**config.mk**
```make
export PLATFORM = ihp-sg13g2
export DESIGN_NAME = banco_registradores_param
export DESIGN_NICKNAME = d
export VERILOG_FILES = /design/src/rtl/banco_registradores_param.sv
export SDC_FILE = /design/constraint.sdc
export NUM_CORES = 2
export LEC_CHECK = 0
export BUFFER_PORTS_ARGS = -buffer_cell sg13g2_buf_1
export CAP_MARGIN = 20
export CORE_MARGIN = 18
export CORE_UTILIZATION = 57
export CTS_CLUSTER_SIZE = 8
export DETAILED_ROUTE_END_ITERATION = 12
export HOLD_SLACK_MARGIN = 0.02
export PLACE_DENSITY = 0.87
export SYNTH_ARGS = -nofsm -noshare
export SYNTH_HDL_FRONTEND = slang
export SYNTH_SLANG_ARGS = --single-unit
```
**constraint.sdc**
```tcl
create_clock -name clock -period 3.75 [get_ports clock]
set_input_delay 0.75 -clock clock [delete_from_list [all_inputs] [get_ports clock]]
set_output_delay 0.75 -clock clock [all_outputs]
set_load 0.01 [all_outputs]
```
**src/rtl/banco_registradores_param.sv**
```systemverilog
// banco_registradores_param
//   Register file with byte-masked writes, two combinational read ports with
//   write bypass, and a per-register "pending" scoreboard with a registered
//   population count.
//
// Ports
//   clock              : single clock, rising-edge active
//   reset_n            : asynchronous active-low reset
//   endereco_leitura_1 : read address for Rs / pendente_1
//   endereco_leitura_2 : read address for Rt / pendente_2
//   Rs, Rt             : combinational read data (write-bypassed)
//   endereco_escrita   : write address
//   escrever_dados     : write data
//   Reg_Write          : write enable (also clears the pending bit)
//   byte_enable        : per-byte write mask, bit i covers bits [8i+7:8i]
//   reservar           : mark endereco_reserva as pending
//   endereco_reserva   : address to reserve
//   pendente_1/2       : pending status of the two read addresses
//   num_pendentes      : registered count of pending registers
//
// Register 0 is hardwired to zero and can never become pending.
module banco_registradores_param #(
  parameter int LARGURA  = 32,
  parameter int NUM_REGS = 32,
  localparam int ADDR_W  = $clog2(NUM_REGS),
  localparam int NB      = LARGURA / 8
) (
  input  logic                clock,
  input  logic                reset_n,
  input  logic [ADDR_W-1:0]   endereco_leitura_1,
  input  logic [ADDR_W-1:0]   endereco_leitura_2,
  output logic [LARGURA-1:0]  Rs,
  output logic [LARGURA-1:0]  Rt,
  input  logic [ADDR_W-1:0]   endereco_escrita,
  input  logic [LARGURA-1:0]  escrever_dados,
  input  logic                Reg_Write,
  input  logic [NB-1:0]       byte_enable,
  input  logic                reservar,
  input  logic [ADDR_W-1:0]   endereco_reserva,
  output logic                pendente_1,
  output logic                pendente_2,
  output logic [ADDR_W:0]     num_pendentes
);

  logic [LARGURA-1:0] regs_q [NUM_REGS];
  logic [NUM_REGS-1:0] pend_q, pend_d;
  logic [ADDR_W:0]     num_q, num_d;
  logic [LARGURA-1:0]  wr_merged;
  logic                wr_en;

  assign wr_en = Reg_Write && (endereco_escrita != '0);

  // Stored value of the write target with the enabled bytes replaced; used
  // both for the register update and for the read bypass.
  always_comb begin
    wr_merged = regs_q[endereco_escrita];
    for (int b = 0; b < NB; b++) begin
      if (byte_enable[b]) wr_merged[8*b +: 8] = escrever_dados[8*b +: 8];
    end
  end

  // Clear on write first, then set on reserve, so a same-cycle reserve wins.
  always_comb begin
    pend_d = pend_q;
    if (wr_en) pend_d[endereco_escrita] = 1'b0;
    if (reservar && (endereco_reserva != '0)) pend_d[endereco_reserva] = 1'b1;
    num_d = '0;
    for (int i = 1; i < NUM_REGS; i++) begin
      num_d = num_d + {{ADDR_W{1'b0}}, pend_d[i]};
    end
  end

  always_ff @(posedge clock or negedge reset_n) begin
    if (!reset_n) begin
      for (int i = 0; i < NUM_REGS; i++) regs_q[i] <= '0;
      pend_q <= '0;
      num_q  <= '0;
    end else begin
      if (wr_en) regs_q[endereco_escrita] <= wr_merged;
      pend_q <= pend_d;
      num_q  <= num_d;
    end
  end

  // Read port 1. Outputs are forced to zero during reset so that bypass data
  // cannot leak out while the array is being cleared.
  always_comb begin
    Rs         = '0;
    pendente_1 = 1'b0;
    if (reset_n && (endereco_leitura_1 != '0)) begin
      if (wr_en && (endereco_escrita == endereco_leitura_1)) begin
        Rs = wr_merged;
      end else begin
        Rs         = regs_q[endereco_leitura_1];
        pendente_1 = pend_q[endereco_leitura_1];
      end
    end
  end

  // Read port 2, identical to port 1.
  always_comb begin
    Rt         = '0;
    pendente_2 = 1'b0;
    if (reset_n && (endereco_leitura_2 != '0)) begin
      if (wr_en && (endereco_escrita == endereco_leitura_2)) begin
        Rt = wr_merged;
      end else begin
        Rt         = regs_q[endereco_leitura_2];
        pendente_2 = pend_q[endereco_leitura_2];
      end
    end
  end

  assign num_pendentes = num_q;

endmodule

```
# Word-level counts from Yosys, hierarchy flattened
# Cells that the tools add are included.
# word_totals
register_bits,1062
# op_classes
order_cmp,10
reduce_logical,13
mux,34
bitwise,6
n_addsub,30
n_eq_ne,2
# op_table
cell,count
1024-bit bitwise mux,1
32-bit binary-select mux with 5-bit select,3
32-bit 2-to-1 mux,13
32-bit demux with 5-bit select,1
6-bit by 1-bit adder with 6-bit output,25
32-bit AND,1
8-bit 2-to-1 mux,4
32-bit inverter,1
32-bit bitwise OR,1
5-bit by 6-bit less-than comparator with 1-bit output (second input constant),4
5-bit nonzero test,4
6-bit >= comparator (second input constant),3
5-bit inverter with 6-bit output,3
1-bit binary-select mux with 5-bit select,2
1-bit demux with 5-bit select,2
5-bit equality test,2
5-bit by 1-bit >= comparator with 1-bit output (second input constant),2
1-bit logical AND,9
1-bit 2-to-1 mux,8
5-bit by 1-bit adder with 6-bit output,1
6-bit by 1-bit less-than comparator with 1-bit output (second input constant),1
4-bit by 1-bit adder with 5-bit output,1
3-bit by 1-bit adder with 4-bit output,1
2-bit by 1-bit adder with 3-bit output,1
1-bit by 1-bit adder with 2-bit output,1

# Longest topological paths before layout
# logic_depth
word_depth,39
mapped_depth,25
depth_no_buf,16

# Least setup slack after synthesis
# OpenSTA, ideal clock, no wires.
# synth_timing
path_kind,input port to output port
startpoint,in endereco_escrita[0]
endpoint,out Rs[23]
arrival_ns,3.044
setup_slack_ns,-0.044
path_stages,12
path_buffers,7
path_cell_list,buf_8 buf_1 buf_1 buf_1 buf_1 mux4_1 mux2_1 a221oi_1 a21o_1 buf_1 buf_1 o21ai_1
# synth_via
elab_chain_len,7
word_cells_on_any_way,11
# synth_rtl
item,line_no,source
"start, declared",34,"input logic [ADDR_W-1:0] endereco_escrita,"
5-bit inverter with 6-bit output (implied by the code),56,wr_merged = regs_q[endereco_escrita];
32-bit binary-select mux with 5-bit select,56,
32-bit 2-to-1 mux (implied by the code) (2 in series),56,
8-bit 2-to-1 mux,58,if (byte_enable[b]) wr_merged[8*b +: 8] = escrever_dados[8*b +: 8];
32-bit 2-to-1 mux (*),91,if (wr_en && (endereco_escrita == endereco_leitura_1)) begin
32-bit 2-to-1 mux (*),90,if (reset_n && (endereco_leitura_1 != '0)) begin
"end, declared",32,"output logic [LARGURA-1:0] Rs,"
# Every way passes the cells marked *; elsewhere a longest branch is shown, timed or not. The select of a mux whose other input is x is not followed.

# Worst setup path in the final report
# layout_timing
startpoint,in endereco_escrita[2]
endpoint,out Rs[27]
# Same word-level chain as after synthesis.

==> out/results.env <==
STATUS='complete, but fails checks'
FAILED_CHECKS='DRC, fanout limit, setup timing'
GRT_ANTENNA_BEFORE_REPAIR=1
POST_SYNTH_MOST_FREQUENT_CELLS='sg13g2_o21ai_1, sg13g2_nand2_1, sg13g2_dfrbpq_1'
CRITPATHMAXFANOUT=8
NUMCLOCKSINKS=1028
SYNTHESIS.YOSYS.WARNINGS=1
MULTI_INPUT_AREA_UM2=60400
DRT_PRE_ANTENNA_ITERS=12
FIRST_ITER_VIOLATIONS=8569
GRT_START_MAX_NET_PINS=17
FINAL_ANTENNA_NET_COUNT=0
POSTSYNTHREGISTERBITS=1028
TRITONCTS_CLOCK_TREE='done'
POSTLAYOUTSETUPSLACKWORST_PS=-88.9
POSTROUTEWIRELENGTH_MM=365
FLOORPLAN.IO_PINS=132
TOP_LAYER='Metal5'
SYNTHESIS.INSTANCES=6001
CRIT_TYPE='input port to primary output'
SYNTHMOSTINSTANTIATEDCELL='sg13g2_o21ai_1'
FMAXACHIEVABLE_GHz=0.260
MIN-DELAY-PATH-CLASS='flip-flop to flip-flop'
CTS_INSERTED_BUFFERS=178
CTS_HTREE_LEVELS=5
DIE_HEIGHT_UM=489
CLOCK_BUFFER_DEPTH=4
ARRIVAL_TIME_REPORTED_FOR_THE_CRITICAL_PATH_ENDPOINT_PS=3090
DETAILEDPLACE.WORSTSLACK_PS=-145
LAYOUT_NET_COUNT=6907
POWER_PER_CELL_AREA_nW_PER_UM2=294
MAIN_SYNTH_FF_TYPE='sg13g2_dfrbpq_1'
POST-SYNTH-TOP-AREA-FRACTION_PCT=43.0
DRV.MAX_CAP_VIOLATION_COUNT=0
GRT_OVERFLOW=0
SYNTHESIS.NETS=6061
HPWL_MM=260
TOTALNEGATIVESETUPSLACK_PS=-119
TIGHTEST_SLEW_PS=545
WL_METAL2_MM=141
FINAL.MIN_CLOCK_PERIOD_PS=3840
GR-USAGE-ALL-LAYERS_PCT=18.9
HOLD_VIOL=0
CLK_ROOT_BUFFER_CELL='sg13g2_buf_16'
FIN_CRIT_SH_PCT=102
POWER.STATIC_LEAKAGE_nW=5710
GRT_PASS1_VIAS=57759
DRIVE_GT1_SHARE_PCT=6.86
POST_SYNTH_MAIN_AREA_CONTRIBUTORS='sg13g2_dfrbpq_1, sg13g2_mux4_1, sg13g2_o21ai_1'
GP_CONGESTION=0.628
TIMING.CLOCK.SKEW_PS=14.4
CRITICAL_PATH.ENDPOINT_TYPE='primary output'
INITIAL_UTILIZATION_PCT=57.5
COREAREA_UM2=204000
NETLIST_AREA_BEFORE_PLACEMENT_UM2=117000
DIE-WIDTH_UM=489
DETAIL_ROUTE.VIAS_PER_CELL=9.21
SYNTHTOLAYOUTAREAGROWTH_PCT=11.9
METAL3_LENGTH_MM=150
SYNTH.LARGEST_AREA_CELL='sg13g2_dfrbpq_1'
GRT_FIRST_PASS_WIRELENGTH_MM=513
DESIGN.DIE.AREA_UM2=239000
DRCVIOLATIONCOUNT=1
CLKLATENCYLATEPIN_PS=420
WIRE_PER_INST_UM=53.3
NUM-FILL-CELLS=8366
LARGEST_VOLTAGE_DROP_ON_THE_VDD_NET_mV=27.7
CRIT_PATH_START_KIND='input port'
SEQ_AREA_UM2=50400
AVGSYNTHCELLAREA_UM2=19.5
COUNT_OF_ENDPOINTS_FAILING_SETUP_IN_THE_FINAL_REPORT=2
CORE.ROWCOUNT=119
WL_METAL4_MM=63.7
SYNTH-SEQ-AREA-SHARE_PCT=43.0
WORST_SLEW_MARGIN_REL_PCT=78.3
END_OF_FLOW_CORE_UTILIZATION_PCT=64.4
ROUTE.VIAS.TOTAL=63079
PATH_CLK_SLEW_PS=20
CP.REQUIRED_PS=3000
YOSYS.CELL_TYPES.COUNT=37
MAX_FANOUT_VIOLATION_COUNT=1
DRV_SLEW=0
RSZ0062_AT_GRT='true'
TAPS=0
IO_BUFFERS=130
POST-LAYOUT-TOTAL-POWER_mW=38.5
==> path summary, 6_finish.rpt <==
| check | start | end | slack, ps | cells after the start |
|---|---|---|---|---|
| worst max-delay path | endereco_escrita[2] | Rs[27] | -90 | 11 |
| worst min-delay path | regs_q[388] | regs_q[388] | 310 | 2 |
| worst max register to register | pend_q[14] | num_pendentes[4] | 1080 | 15 |
| worst min register to register | regs_q[388] | regs_q[388] | 310 | 2 |
| max in group asynchronous | reset_n | regs_q[492] | 1030 | 8 |
| min in group asynchronous | reset_n | regs_q[445] | 830 | 1 |
==> area by class of cell <==
| class | count | area share (%) |
|---|---|---|
| diodes | 1 | 0.00415 |
| clock buffers | 179 | 6.20 |
| clock inverters | 1 | 0.00831 |
| inverters | 90 | 0.374 |
| multi-input cells | 4132 | 46.1 |
| flip-flops and latches | 1028 | 38.4 |
| tie cells | 1 | 0.00554 |
| repair buffers | 1416 | 8.87 |
==> layer usage <==
layer   up-vias  GRT usage (%)
Metal5        -           1.40
Metal3     7308           28.1
Metal2    29796           42.1
Metal4      642           5.60
Metal1    25333              -
==> worst max-delay path: stages <==
cell and delay [ps]:
sg13g2_buf_1 180, sg13g2_and2_1 230, sg13g2_buf_1 160, sg13g2_buf_1 440, sg13g2_a221oi_1 270, sg13g2_o21ai_1 350, sg13g2_o21ai_1 150, sg13g2_buf_2 140
sg13g2_o21ai_1 140, sg13g2_buf_2 160, sg13g2_buf_1 120
==> repair_timing <==
action,CTS,global route
setup buffers,2,2
hold buffers,0,0
resized for setup,8,38
pin swaps,1,2
endpoints found under the setup margin,10,45
==> through the flow <==
stage               instances  hold WS [ps]  area [um^2]
finish                   6848           312       131000
global route             6848           326       131000
CTS                      6845           306       131000
detailed placement       6663           300       123000
global placement         6663           294       123000
floorplan                6001           280       117000
==> cell families (layout without fill, tap and decap cells) <==
logic type,count (synthesis),count (layout),share of synthesized area (%)
buf+inv,840,1686,5.38
flops,1028,1028,43.0
mux,1047,1047,28.5
other cells,1,2,0.00620
simple gates,1488,1488,9.77
xor+xnor,58,58,0.719
compound gates,1539,1539,12.6
==> flip-flops by register name, indices dropped and copies added, names as in the netlist <==
signal         cells
regs_q           992
pend_q            31
num_pendentes      5
==> power breakdown <==
group          total (mW)  switching, mW  internal, mW
logic                8.47           4.41          4.06
registers            19.4           1.68          17.8
clock network        10.6           3.61          6.95
==> cells in the final DEF, fill, tap and decap left out, types with 2 or more instances in the layout <==
cell and instances:
sg13g2_nor3_1 32, sg13g2_nor2b_2 3, sg13g2_buf_8 39, sg13g2_nand2b_1 79, sg13g2_and4_1 2, sg13g2_buf_2 175, sg13g2_buf_16 179, sg13g2_nor2_1 126
sg13g2_mux2_1 327, sg13g2_nor4_1 10, sg13g2_and2_1 32, sg13g2_nand3_1 58, sg13g2_a21oi_1 117, sg13g2_nand4_1 11, sg13g2_nor4_2 2, sg13g2_inv_1 90
sg13g2_nor2b_1 38, sg13g2_or2_1 5, sg13g2_a21oi_2 7, sg13g2_a21o_1 18, sg13g2_xor2_1 16, sg13g2_a221oi_1 71, sg13g2_nand2_1 1076, sg13g2_dfrbpq_1 1028
sg13g2_a22oi_1 178, sg13g2_or3_1 3, sg13g2_nor2_2 5, sg13g2_mux4_1 720, sg13g2_buf_1 1148, sg13g2_buf_4 54, sg13g2_o21ai_1 1147, sg13g2_and3_2 3
sg13g2_xnor2_1 42
No activity file was read; power rests on OpenSTA's default activity.
